`src/rtl/somador_pontos_time.sv`:
```
// Scoring-input controller for one team: synchronizes the +1/+2/+3 buttons, computes the
// saturated new score and holds a commit strobe. Optional undo button via SOMADOR_DESFAZER_EN.
module somador_pontos_time #(
    parameter int MAX_PONTOS  = 99,
    parameter int HOLD_CICLOS = 4
) (
    input  logic       clock,
    input  logic       clr,
    input  logic       btn_1pt,
    input  logic       btn_2pt,
    input  logic       btn_3pt,
    input  logic       btn_desfazer,
    input  logic [6:0] pontos_atual,
    output logic [6:0] soma,
    output logic       validar_soma,
    output logic       saturado,
    output logic       ocupado,
    output logic [2:0] estado
);

    localparam logic [2:0] OCIOSO  = 3'd0;
    localparam logic [2:0] CALCULA = 3'd1;
    localparam logic [2:0] VALIDA  = 3'd2;
    localparam logic [2:0] PAUSA   = 3'd3;
    localparam logic [2:0] SOLTAR  = 3'd4;

    localparam logic [6:0] MAX_P    = 7'(MAX_PONTOS);
    localparam logic [3:0] HOLD_FIM = 4'(HOLD_CICLOS - 1);

    // Button vectors are ordered {desfazer, 3pt, 2pt, 1pt}.
    logic [3:0] sync1;
    logic [3:0] sync2;
    logic [3:0] ativos;
    logic [3:0] cnt;
    logic [1:0] inc;

    always_ff @(posedge clock) begin
        if (clr) begin
            sync1 <= 4'd0;
            sync2 <= 4'd0;
        end else begin
            sync1 <= {btn_desfazer, btn_3pt, btn_2pt, btn_1pt};
            sync2 <= sync1;
        end
    end

    logic [6:0] atual_lim;
    logic [7:0] soma_larga;
    logic [6:0] soma_nova;
    logic       sat_novo;
    logic [1:0] delta;
    logic [6:0] soma_calc;
    logic       sat_calc;

    assign atual_lim  = (pontos_atual > MAX_P) ? MAX_P : pontos_atual;
    assign soma_larga = {1'b0, atual_lim} + {6'd0, inc};
    assign sat_novo   = (soma_larga > {1'b0, MAX_P});
    assign soma_nova  = sat_novo ? MAX_P : soma_larga[6:0];
    // The applied delta is at most 3, so the low two bits of the difference are exact.
    assign delta      = soma_nova[1:0] - atual_lim[1:0];

`ifdef SOMADOR_DESFAZER_EN
    logic       op_desfazer;
    logic [1:0] ultimo_inc;
    logic [6:0] desfeito;

    assign ativos   = sync2;
    assign desfeito = (atual_lim >= {5'd0, ultimo_inc}) ? (atual_lim - {5'd0, ultimo_inc}) : 7'd0;

    always_comb begin
        soma_calc = soma_nova;
        sat_calc  = sat_novo;
        if (op_desfazer) begin
            soma_calc = desfeito;
            sat_calc  = 1'b0;
        end
    end

    always_ff @(posedge clock) begin
        if (clr) begin
            op_desfazer <= 1'b0;
            ultimo_inc  <= 2'd0;
        end else begin
            if (estado == OCIOSO && |ativos)
                op_desfazer <= ativos[3];
            if (estado == CALCULA)
                ultimo_inc <= op_desfazer ? 2'd0 : delta;
        end
    end
`else
    logic unused_desfazer;
    logic unused_delta;

    assign ativos          = {1'b0, sync2[2:0]};
    assign soma_calc       = soma_nova;
    assign sat_calc        = sat_novo;
    assign unused_desfazer = sync2[3];
    assign unused_delta    = ^delta;
`endif

    always_ff @(posedge clock) begin
        if (clr) begin
            estado       <= OCIOSO;
            cnt          <= 4'd0;
            inc          <= 2'd0;
            soma         <= 7'd0;
            validar_soma <= 1'b0;
            saturado     <= 1'b0;
        end else begin
            case (estado)
                OCIOSO: begin
                    cnt <= 4'd0;
                    if (|ativos) begin
                        estado <= CALCULA;
                        inc    <= ativos[2] ? 2'd3 : (ativos[1] ? 2'd2 : 2'd1);
                    end
                end
                CALCULA: begin
                    estado       <= VALIDA;
                    cnt          <= 4'd0;
                    soma         <= soma_calc;
                    saturado     <= sat_calc;
                    validar_soma <= 1'b1;
                end
                VALIDA: begin
                    if (cnt == HOLD_FIM) begin
                        estado       <= PAUSA;
                        cnt          <= 4'd0;
                        validar_soma <= 1'b0;
                    end else begin
                        cnt <= cnt + 4'd1;
                    end
                end
                PAUSA: begin
                    if (cnt == HOLD_FIM) begin
                        estado <= SOLTAR;
                        cnt    <= 4'd0;
                    end else begin
                        cnt <= cnt + 4'd1;
                    end
                end
                SOLTAR: begin
                    // A held button must be released before another commit can start.
                    if (!(|ativos))
                        estado <= OCIOSO;
                end
                default: estado <= OCIOSO;
            endcase
        end
    end

    assign ocupado = (estado != OCIOSO);

endmodule
```
`config.mk`:
```
export PLATFORM = ihp-sg13g2
export DESIGN_NAME = somador_pontos_time
export DESIGN_NICKNAME = d
export VERILOG_FILES = /design/src/rtl/somador_pontos_time.sv
export SDC_FILE = /design/constraint.sdc
export NUM_CORES = 1
export LEC_CHECK = 0
export BUFFER_PORTS_ARGS = -buffer_cell sg13g2_buf_2
export CAP_MARGIN = 20
export CORE_MARGIN = 20
export CORE_UTILIZATION = 45
export CTS_CLUSTER_SIZE = 8
export DETAILED_ROUTE_END_ITERATION = 8
export PLACE_DENSITY_LB_ADDON = 0.2
export SYNTH_ARGS = -nofsm -noshare
export SYNTH_HDL_FRONTEND = slang
export SYNTH_SLANG_ARGS = --single-unit
```
`constraint.sdc`:
```
create_clock -name clock -period 1.8 [get_ports clock]
set_input_delay 0.09 -clock clock [delete_from_list [all_inputs] [get_ports clock]]
set_output_delay 0.09 -clock clock [all_outputs]
set_load 0.02 [all_outputs]
```
==> metrics.md, run 1 <==
| Metric | Value |
|---|---|
| Status | `complete, no violations` |
| Minimum clock period | `1.10 ns` |
| # fillers | `266` |
| Row cnt | `18` |
| Clock Skews | `0.00258 ns` |
| RR Endpoint | `soma[6]$_SDFFE_PP0P_` |
| Mapped cell area | `2280 um^2` |
| Initial antenna violation count | `0` |
| Worst path slowest cell | `dfrbpq_1` |
| Delay of the slowest cell on the worst path | `0.23 ns` |
| Final Hold Viols | `0` |
| Cells along the critical path | `nor2_2, and2_1, nand3_1, nor4_1, a21o_1` |
| Post-route ant nets | `0` |
| Peak supply drop | `4.01 mV` |
| CP startpoint | `estado[2]$_SDFFE_PP0P_` |
| Worst reg2reg setup slack | `0.70 ns` |
| Max-fanout violation count | `0` |
| Cts hold-fix bufs | `0` |
| Mapped Avg Cell Area | `16.6 um^2` |
| # resized after CTS | `0` |
| CTS Buffer Depth | `2` |
| Register area share after synthesis | `0.516` |
| Hold Path Depth | `2` |
| Clock Root Buffer | `buf_4` |
| CTS tree | `done` |
| Vias | `1016` |
| Top cell type's share of synthesized area | `0.516` |
| Top delay family on crit path | `simple AND/OR/NAND/NOR gates` |
| Buf/Inv on CP | `0` |
| Max-Cap Viols | `0` |
| Initial DRT Pass Iterations | `4` |
| DIE HEIGHT | `111 um` |
| Vias in the first global route | `1040` |
| WP data required | `1.88 ns` |
| Reg clk slew, reported paths | `0.04 ns` |
| First-pass GRT wire length | `6080 um` |
| Hold_sp | `btn_3pt` |
| Commonest non-fill, non-tap cells in the layout | `24 x dfrbpq_1, 24 x tiehi, 24 x buf_2, 15 x a21oi_1, 14 x o21ai_1` |
| Reg-to-reg startpoint | `estado[2]$_SDFFE_PP0P_` |
| CP Class | `flip-flop to flip-flop` |
| Crit share post-route | `0.608` |
| Core footprint | `4800 um^2` |
| WL final | `3700 um` |
| Area leader, netlist | `dfrbpq_1` |
| Peak Freq | `913 MHz` |
| CTS Sinks | `24` |
| Synthesized netlist cell count | `137` |
| Clock Latency Late Sink | `0.19 ns` |
| Slew HR | `0.915` |
| Nets | `203` |
| Final GP Congestion | `0.491` |
| Starting DRT DRC Count | `55` |
| Syn. warnings | `1` |
| Share of cells above drive strength 1 | `0.165` |
| Die area | `12400 um^2` |
| Final setup violation count | `0` |
| All-Layer GR Usage | `0.0445` |
| Cell variety after synth | `28` |
| WHS Endpoint | `sync1[2]$_SDFF_PP0_` |
| Fin util | `0.561` |
| H-Tree Level Count | `2` |
| ANT cells | `0` |
| Tightest Pin Transition | `0.214 ns` |
| Synthesis-stage register bit count | `24` |
| Avg WL per Cell | `19.7 um` |
| Top post-synthesis cells by area | `dfrbpq_1 52%, a21oi_1 6.0%, o21ai_1 5.6%` |
| Pin count of the biggest net entering global routing | `9` |
| PD cells | `408 nW/um^2` |
| Pleak | `143 nW` |
| Worst Hold Class | `primary input to flip-flop` |
| R2R depth | `5` |
| RSZ-0062 raised after global routing | `false` |
| Die extent in x | `111 um` |
| WP data arrival | `1.17 ns` |
| Post-DP HPWL | `2940 um` |
| Port buffer count | `24` |
| Residual overflow from global routing | `0` |
| Worst Setup End Kind | `flip-flop` |
| Via density | `5.40` |
| DR DRC count | `0` |
| Post-CTS Setup Inserts | `0` |
| Final TNS setup | `0 ns` |
| Area Growth Syn to Fin | `18.1%` |
| Final Max Tran Viols | `0` |
| Crit path launch type | `flip-flop` |
| Initial Util | `0.475` |
| CP Max Fanout | `8` |
| N_taps | `0` |
| Clock buffer count from CTS | `5` |
| Top Ports | `26` |
[worst max path at each step]
| stage | end | slack (ns) | cells after the start |
|---|---|---|---|
| final | soma[6]$_SDFFE_PP0P_ | 0.70 | 5 |
| after detailed placement | soma[6]$_SDFFE_PP0P_ | 0.73 | 5 |
| after global placement | soma[6]$_SDFFE_PP0P_ | 0.73 | 5 |
| after CTS | soma[6]$_SDFFE_PP0P_ | 0.72 | 5 |
| after global routing | soma[6]$_SDFFE_PP0P_ | 0.62 | 5 |
| after floorplan | soma[6]$_SDFFE_PP0P_ | 0.82 | 6 |
[final cells by class]
class                           instances  area [um^2]  share of cell area
Sequential cell                        24         1180               0.436
Multi-Input combinational cell        100          985               0.366
Timing Repair Buffer                   29          254              0.0943
Tie cell                               24          174              0.0646
Clock buffer                            5         72.6              0.0269
Inverter                                6         32.7              0.0121
[cell usage after synthesis (all sizes together)]
| master | instances |
|---|---|
| dfrbpq | 24 |
| a21oi | 15 |
| o21ai | 14 |
| nor2 | 12 |
| nor2b | 9 |
| nand2 | 7 |
| buf | 6 |
| inv | 6 |
| nand3b | 6 |
| nor3 | 6 |
| xnor2 | 5 |
| nand2b | 4 |
| nand3 | 4 |
| and2 | 3 |
| a21o | 2 |
| a22oi | 2 |
| and3 | 2 |
| mux2 | 2 |
| nor4 | 2 |
| or2 | 2 |
| a221oi | 1 |
| nand4 | 1 |
| tiehi | 1 |
| xor2 | 1 |
[per-layer routing]
| layer | GRT usage | vias up | wire length [um] |
|---|---|---|---|
| Metal1 | - | 570 | - |
| Metal2 | 0.119 | 435 | 2150 |
| Metal3 | 0.0660 | 11 | 1530 |
| Metal4 | 0 | 0 | 18 |
| Metal5 | 0 | - | 0 |
[cell families after synthesis]
kind of cell,synth area share
multiplexers,0.0159
AO/OA/AOI/OAI,0.142
flip-flops,0.516
other,0.00318
AND/OR/NAND/NOR,0.235
XOR/XNOR,0.0382
buffers and inverters,0.0493
[stage by stage]
| stage | total power [mW] | worst slack, ns | cells | hold slack, ns | instance area [um^2] |
|---|---|---|---|---|---|
| after floorplan | 0.860 | 0.819 | 160 | 0.180 | 2450 |
| after global placement | 0.891 | 0.731 | 183 | 0.244 | 2620 |
| after detailed placement | 0.895 | 0.726 | 183 | 0.244 | 2620 |
| after CTS | 1.11 | 0.717 | 188 | 0.0380 | 2690 |
| after global routing | 1.15 | 0.625 | 188 | 0.0315 | 2690 |
| final | 1.10 | 0.705 | 188 | 0.0456 | 2690 |
[state kept, by name, summed over array words and instances, names as in the netlist]
register / flops
saturado: 1
estado: 3
validar_soma: 1
sync1: 3
cnt: 4
soma: 7
inc: 2
sync2: 3
[worst reg2reg max path, stage delays in order (launching register included)]
cell,delay [ns]
dfrbpq_1,0.23
nor2_2,0.10
and2_1,0.21
nand3_1,0.18
nor4_1,0.16
a21o_1,0.10
[report_power, final]
part           total [mW]  switching, mW  internal, mW
registers           0.767         0.0132         0.754
logic               0.120         0.0692        0.0503
clock network       0.214          0.111         0.102
total                1.10          0.194         0.906
(Power assumes the default switching activity.)
==> run 2, diff against run 1 <==
==> constraint.sdc (replaced) <==
create_clock -name clock -period 1.15 [get_ports clock]
set_input_delay 0.0575 -clock clock [delete_from_list [all_inputs] [get_ports clock]]
set_output_delay 0.0575 -clock clock [all_outputs]
set_load 0.02 [all_outputs]
==> metrics.md, run 2 (synthesized netlist as in run 1, its figures left out) <==
| Metric | Value |
|---|---|
| Status | `complete, no violations (unchanged)` |
| Final setup violation count | `0 (unchanged)` |
| Minimum clock period | `1.06 ns (was 1.10 ns)` |
| FF+latch area | `1180 um^2 (unchanged)` |
| Post-route ant nets | `0 (unchanged)` |
| Max-Cap Viols | `0 (unchanged)` |
| Worst Setup End Kind | `flip-flop (unchanged)` |
| Metal2 WL | `2270 um (was 2150 um)` |
| Sw Share | `0.177 (was 0.176)` |
| Peak Freq | `944 MHz (was 913 MHz)` |
| Top Registers | `soma (7), cnt (4) (unchanged)` |
| CTS tree | `done (unchanged)` |
| Most common cell after layout, fill and taps aside | `buf_2` |
| Final Max Tran Viols | `0 (unchanged)` |
| Vias in the first global route | `1017 (was 1040)` |
| Max-fanout violation count | `0 (unchanged)` |
| WP data arrival | `1.14 ns (was 1.17 ns)` |
| Peak supply drop | `3.59 mV (was 4.01 mV)` |
| Reg clk slew, reported paths | `0.05 ns (was 0.04 ns)` |
| Metal2 Usage GRT | `0.129 (was 0.119)` |
| Worst setup margin | `0.0904 ns (was 0.705 ns)` |
| Placement Cell Area | `2640 um^2 (was 2620 um^2)` |
| Die extent in x | `111 um (unchanged)` |
| Int Power | `1.43 mW (was 0.906 mW)` |
| Share of cells above drive strength 1 | `0.171 (was 0.165)` |
| WP data required | `1.23 ns (was 1.88 ns)` |
| Metal4 wire length | `70 um (was 18 um)` |
| GRT Metal3 Usage | `0.0622 (was 0.0660)` |
| Core footprint | `4800 um^2 (unchanged)` |
| WL final | `3880 um (was 3700 um)` |
| GR Util Metal4 | `0 (unchanged)` |
| Row cnt | `18 (unchanged)` |
| Worst Hold Class | `primary input to flip-flop (unchanged)` |
| Nets | `208 (was 203)` |
| PD cells | `633 nW/um^2 (was 408 nW/um^2)` |
| Design Area, Final | `2730 um^2 (was 2690 um^2)` |
| Clock buffer count from CTS | `5 (unchanged)` |
| Area Growth Syn to Fin | `19.9% (was 18.1%)` |
| H-Tree Level Count | `2 (unchanged)` |
| Seq pwr share | `0.693 (was 0.697)` |
| Initial DRT Pass Iterations | `4 (unchanged)` |
| ANT cells | `0 (unchanged)` |
| Starting DRT DRC Count | `76 (was 55)` |
| # fillers | `280 (was 266)` |
| Clock Skews | `0.00363 ns (was 0.00258 ns)` |
| Pleak | `139 nW (was 143 nW)` |
| Fin util | `0.570 (was 0.561)` |
| Total power draw | `1.73 mW (was 1.10 mW)` |
| DIE HEIGHT | `111 um (unchanged)` |
| Vias | `1021 (was 1016)` |
| Psw | `0.306 mW (was 0.194 mW)` |
| DR DRC count | `0 (unchanged)` |
| Comb pwr share | `0.113 (was 0.109)` |
| Avg WL per Cell | `20.1 um (was 19.7 um)` |
| Max reg flops | `7 (unchanged)` |
| Largest Register | `soma (unchanged)` |
| Final GP Congestion | `0.491 (about the same)` |
| CTS Sinks | `24 (unchanged)` |
| First-pass GRT wire length | `6140 um (was 6080 um)` |
| Dpl ws | `0.0895 ns (was 0.726 ns)` |
| Clock Latency Late Sink | `0.19 ns (about the same)` |
| CP Max Fanout | `8 (unchanged)` |
| CTS Buffer Depth | `2 (unchanged)` |
| Initial Util | `0.475 (unchanged)` |
| Crit share post-route | `0.921 (was 0.608)` |
| Port buffer count | `24 (unchanged)` |
| Hold slack | `0.0123 ns (was 0.0456 ns)` |
| Via density | `5.29 (was 5.40)` |
| Post-DP HPWL | `3090 um (was 2940 um)` |
| Die area | `12400 um^2 (unchanged)` |
| Clock Root Buffer | `buf_4 (unchanged)` |
| Top Ports | `26 (unchanged)` |
| Cts hold-fix bufs | `0 (unchanged)` |
| Slew HR | `0.908 (was 0.915)` |
| Crit path launch type | `flip-flop (unchanged)` |
| CP Class | `flip-flop to flip-flop (unchanged)` |
| Total length of routed Metal3 wires | `1540 um (was 1530 um)` |
| All-Layer GR Usage | `0.0454 (was 0.0445)` |
| Tightest Pin Transition | `0.230 ns (was 0.214 ns)` |
| Residual overflow from global routing | `0 (unchanged)` |
| Initial antenna violation count | `0 (unchanged)` |
| Clock power share | `0.193 (was 0.194)` |
| N_taps | `0 (unchanged)` |
| Global route hottest layer | `Metal2 (unchanged)` |
| Commonest non-fill, non-tap cells in the layout | `26 x buf_2, 24 x dfrbpq_1, 24 x tiehi, 15 x a21oi_1, 14 x o21ai_1 (was 24 x dfrbpq_1, 24 x tiehi, 24 x buf_2, 15 x a21oi_1, 14 x o21ai_1)` |
| Footprint of the multi-input gates | `985 um^2 (unchanged)` |
| Final Hold Viols | `0 (unchanged)` |
| Pin count of the biggest net entering global routing | `9 (unchanged)` |
[run 2: cell types whose count changed in the layout (fill, tap and decap cells not counted)]
cell | before | now
buf_1 | 5 | 8
buf_2 | 24 | 26
[run 2: layer usage]
metal / share of wire / vias to the layer above
Metal5: 0 / -
Metal4: 0.018 / 0
Metal3: 0.40 / 15
Metal2: 0.58 / 424
Metal1: - / 582
[run 2: layout make-up]
cell class	count	area share
Clock buffer	5	0.0265
Inverter	6	0.0119
Multi-Input combinational cell	100	0.360
Sequential cell	24	0.430
Tie cell	24	0.0637
Timing Repair Buffer	34	0.107
[run 2: worst paths after layout]
kind                            start              endpoint  slack, ns  cells after the start
hold reg to reg   sync1[2]$_SDFF_PP0_   sync2[2]$_SDFF_PP0_       0.26                      1
setup reg to reg  inc[0]$_SDFFE_PP0P_  soma[6]$_SDFFE_PP0P_       0.09                      7
setup / recovery  inc[0]$_SDFFE_PP0P_  soma[6]$_SDFFE_PP0P_       0.09                      7
hold / removal                btn_3pt   sync1[2]$_SDFF_PP0_       0.01                      2
[run 2: timing repair]
item / CTS / global route
endpoints found under the setup margin: 0 / 1
gates resized for setup: 0 / 0
setup buffers: 0 / 3
[run 2: power groups by stage]
stage	logic [mW]	registers (mW)	clock network, mW
global placement	0.185	1.21	0
floorplan	0.122	1.22	0
finish	0.196	1.20	0.335
detailed placement	0.190	1.22	0
CTS	0.190	1.20	0.350
global route	0.220	1.20	0.382
[run 2: metrics by stage]
step	TNS, ns	instances
CTS	0	190
global placement	0	185
floorplan	0	160
global route	-0.00881	193
detailed placement	0	185
finish	0	193
[run 2: worst max-delay path, stage by stage (launching register included)]
cell and delay, ns:
dfrbpq_1 0.27, a21o_1 0.15, a221oi_1 0.08, buf_2 0.11, buf_1 0.07, buf_1 0.06
nor4_1 0.11, a21o_1 0.10
==> run 3, diff against run 2 <==
--- a/config.mk
+++ b/config.mk
@@ -5,6 +5,7 @@
 export SDC_FILE = /design/constraint.sdc
 export NUM_CORES = 1
 export LEC_CHECK = 0
+export ABC_AREA = 1
 export BUFFER_PORTS_ARGS = -buffer_cell sg13g2_buf_2
 export CAP_MARGIN = 20
 export CORE_MARGIN = 20
==> metrics.md, run 3 <==
| Metric | Value |
|---|---|
| Global route hottest layer | `Metal2 (unchanged)` |
| Fin util | `0.641 (was 0.570)` |
| Worst path slowest cell | `dfrbpq_2 (was dfrbpq_1)` |
| Final setup violation count | `0 (unchanged)` |
| Initial DRT Pass Iterations | `4 (unchanged)` |
| WL final | `3850 um (was 3880 um)` |
| Final TNS setup | `0 ns (unchanged)` |
| CTS tree | `done (unchanged)` |
| Clock power share | `0.160 (was 0.193)` |
| GRT Metal3 Usage | `0.0627 (was 0.0622)` |
| Mapped cell area | `2230 um^2 (was 2280 um^2)` |
| CTS Buffer Depth | `2 (unchanged)` |
| Crit share post-route | `0.975 (was 0.921)` |
| Slew HR | `0.932 (was 0.908)` |
| Synthesis-stage register bit count | `24 (unchanged)` |
| ANT cells | `0 (unchanged)` |
| Minimum clock period | `1.12 ns (was 1.06 ns)` |
| Worst setup margin | `0.0288 ns (was 0.0904 ns)` |
| Largest Register | `soma (unchanged)` |
| Total power draw | `2.01 mW (was 1.73 mW)` |
| Via density | `4.87 (was 5.29)` |
| Crit path launch type | `flip-flop (unchanged)` |
| Placement Cell Area | `2730 um^2 (was 2640 um^2)` |
| Area Growth Syn to Fin | `29.2% (was 19.9%)` |
| Psw | `0.435 mW (was 0.306 mW)` |
| GR Util Metal4 | `0 (unchanged)` |
| Tightest Pin Transition | `0.170 ns (was 0.230 ns)` |
| Design Area, Final | `2890 um^2 (was 2730 um^2)` |
| Clock Skews | `0.00315 ns (was 0.00363 ns)` |
| Comb pwr share | `0.198 (was 0.113)` |
| Most common cell after layout, fill and taps aside | `buf_2 (unchanged)` |
| Cell variety after synth | `25 (was 28)` |
| Peak Freq | `892 MHz (was 944 MHz)` |
| Port buffer count | `24 (unchanged)` |
| Max-Cap Viols | `0 (unchanged)` |
| All-Layer GR Usage | `0.0456 (was 0.0454)` |
| Row cnt | `17 (was 18)` |
| Delay of the slowest cell on the worst path | `0.20 ns (was 0.27 ns)` |
| Peak supply drop | `6.72 mV (was 3.59 mV)` |
| CTS Sinks | `24 (unchanged)` |
| Worst Setup End Kind | `flip-flop (unchanged)` |
| First-pass GRT wire length | `6110 um (was 6140 um)` |
| Avg WL per Cell | `17.6 um (was 20.1 um)` |
| Clock Root Buffer | `buf_4 (unchanged)` |
| WP data required | `1.21 ns (was 1.23 ns)` |
| DIE HEIGHT | `110 um (was 111 um)` |
| Cell with the most instances after synthesis | `dfrbpq_1 (unchanged)` |
| Post-DP HPWL | `3150 um (was 3090 um)` |
| Clock buffer count from CTS | `5 (unchanged)` |
| Total placed cells including tap cells | `208 (was 185)` |
| Worst Hold Class | `primary input to flip-flop (unchanged)` |
| Post-route ant nets | `0 (unchanged)` |
| Synthesized netlist cell count | `145 (was 137)` |
| Status | `complete, no violations (unchanged)` |
| Register area share after synthesis | `0.526 (was 0.516)` |
| Die area | `12200 um^2 (was 12400 um^2)` |
| Cells along the critical path | `inv_4, a21oi_2, a21oi_2, nor2b_2, nand3_1, xnor2_1, nand3_1, a21oi_1 (was a21o_1, a221oi_1, buf_2, buf_1, buf_1, nor4_1, a21o_1)` |
| Reg clk slew, reported paths | `0.04 ns (was 0.05 ns)` |
| WP data arrival | `1.18 ns (was 1.14 ns)` |
| Top cell type's share of synthesized area | `0.526 (was 0.516)` |
| Top Registers | `soma (7), cnt (4) (unchanged)` |
| Seq pwr share | `0.642 (was 0.693)` |
| Share of cells above drive strength 1 | `0.237 (was 0.171)` |
| DR DRC count | `0 (unchanged)` |
| Pleak | `113 nW (was 139 nW)` |
| Clock Latency Late Sink | `0.19 ns (about the same)` |
| Final Max Tran Viols | `0 (unchanged)` |
| Metal2 Usage GRT | `0.128 (was 0.129)` |
| Final GP Congestion | `0.493 (was 0.491)` |
| Vias | `1067 (was 1021)` |
| Vias in the first global route | `1046 (was 1017)` |
| Hold slack | `0.0185 ns (was 0.0123 ns)` |
| Initial Util | `0.496 (was 0.475)` |
| Max-fanout violation count | `0 (unchanged)` |
| Initial antenna violation count | `0 (unchanged)` |
| Area leader, netlist | `dfrbpq_1 (unchanged)` |
| CP Max Fanout | `3 (was 8)` |
| Int Power | `1.58 mW (was 1.43 mW)` |
| Mapped Avg Cell Area | `15.4 um^2 (was 16.6 um^2)` |
| Nets | `234 (was 208)` |
| Synth top cells by count | `24 x dfrbpq_1, 18 x a21oi_1, 15 x nor2_1 (was 24 x dfrbpq_1, 15 x a21oi_1, 14 x o21ai_1)` |
| Final Hold Viols | `0 (unchanged)` |
| H-Tree Level Count | `2 (unchanged)` |
| Sw Share | `0.216 (was 0.177)` |
| Top post-synthesis cells by area | `dfrbpq_1 53%, a21oi_1 7.3%, nor2b_1 5.3% (was dfrbpq_1 52%, a21oi_1 6.0%, o21ai_1 5.6%)` |
| Die extent in x | `110 um (was 111 um)` |
| N_taps | `0 (unchanged)` |
| CP Class | `flip-flop to flip-flop (unchanged)` |
| RSZ-0062 raised after global routing | `true` |
| Dpl ws | `-0.0867 ns (was 0.0895 ns)` |
| Commonest non-fill, non-tap cells in the layout | `25 x buf_2, 24 x tiehi, 24 x buf_1, 22 x dfrbpq_1, 16 x a21oi_1 (was 26 x buf_2, 24 x dfrbpq_1, 24 x tiehi, 15 x a21oi_1, 14 x o21ai_1)` |
| Residual overflow from global routing | `0 (unchanged)` |
| Starting DRT DRC Count | `35 (was 76)` |
| Syn. warnings | `1 (unchanged)` |
| Pin count of the biggest net entering global routing | `9 (unchanged)` |
| Top Ports | `26 (unchanged)` |
| Core footprint | `4500 um^2 (was 4800 um^2)` |
| Top FF cell, synth | `dfrbpq_1 (unchanged)` |
| Final Non-Filler Cells | `219 (was 193)` |
| PD cells | `697 nW/um^2 (was 633 nW/um^2)` |
| Max reg flops | `7 (unchanged)` |
-- run 3: cell types whose count changed after synthesis, moves of 4 or more --
cell | before | now
nand2_1 | 7 | 12
inv_1 | 6 | 14
nand2_2 | 0 | 4
nand3b_1 | 6 | 0
nor2b_1 | 9 | 13
nor2_1 | 11 | 15
o21ai_1 | 14 | 6
-- run 3: timing repair --
action,4_1_cts,5_1_grt
endpoints found under the setup margin,3,9
gates cloned,0,0
hold buffers,0,0
pin swaps,6,7
resized for setup,3,6
setup buffers,3,3
-- run 3: final cells by class --
| cell class | instances | area, um^2 |
|---|---|---|
| fill | 240 | 1620 |
| sequential | 24 | 1180 |
| multi-input combinational | 98 | 925 |
| timing repair buffer | 49 | 401 |
| tie | 24 | 174 |
| inverter | 19 | 134 |
| clock buffer | 5 | 72.6 |
-- run 3: final timing paths --
path / slack (ns) / to / depth (start not counted) / from
min: 0.02 / sync1[1]$_SDFF_PP0_ / 2 / btn_2pt
max: 0.03 / saturado$_SDFFE_PP0P_ / 8 / inc[0]$_SDFFE_PP0P_
max reg2reg: 0.03 / saturado$_SDFFE_PP0P_ / 8 / inc[0]$_SDFFE_PP0P_
min reg2reg: 0.26 / sync2[0]$_SDFF_PP0_ / 1 / sync1[0]$_SDFF_PP0_
-- run 3: routing by layer --
| layer | vias to the layer above | wire length (um) | share of wire |
|---|---|---|---|
| Metal1 | 611 | - | - |
| Metal2 | 446 | 2330 | 0.60 |
| Metal3 | 10 | 1490 | 0.39 |
| Metal4 | 0 | 39 | 0.010 |
| Metal5 | - | 0 | 0 |
-- run 3: cell families after synthesis --
family	count (synthesis)	share of synthesized area
flip-flops	24	0.526
AO/OA/AOI/OAI	28	0.122
XOR/XNOR	5	0.0325
AND/OR/NAND/NOR	65	0.249
other	1	0.00325
buffers and inverters	22	0.0674
-- run 3: critical path, delay by kind of cell (launching register included) --
| family | cells | cell delay (ns) |
|---|---|---|
| AO/OA/AOI/OAI | 3 | 0.26 |
| XOR/XNOR | 1 | 0.12 |
| buffers and inverters | 1 | 0.03 |
| flip-flops | 1 | 0.20 |
| AND/OR/NAND/NOR | 3 | 0.38 |
-- run 3: power by group through the flow --
| stage | Sequential [mW] | Clock, mW | Combinational [mW] |
|---|---|---|---|
| 6_report | 1.29 | 0.323 | 0.399 |
| 5_1_grt | 1.30 | 0.366 | 0.445 |
| 4_1_cts | 1.29 | 0.339 | 0.394 |
| 3_5_place_dp | 1.30 | 0 | 0.388 |
| 3_3_place_gp | 1.30 | 0 | 0.375 |
| 2_1_floorplan | 1.34 | 0 | 0.206 |
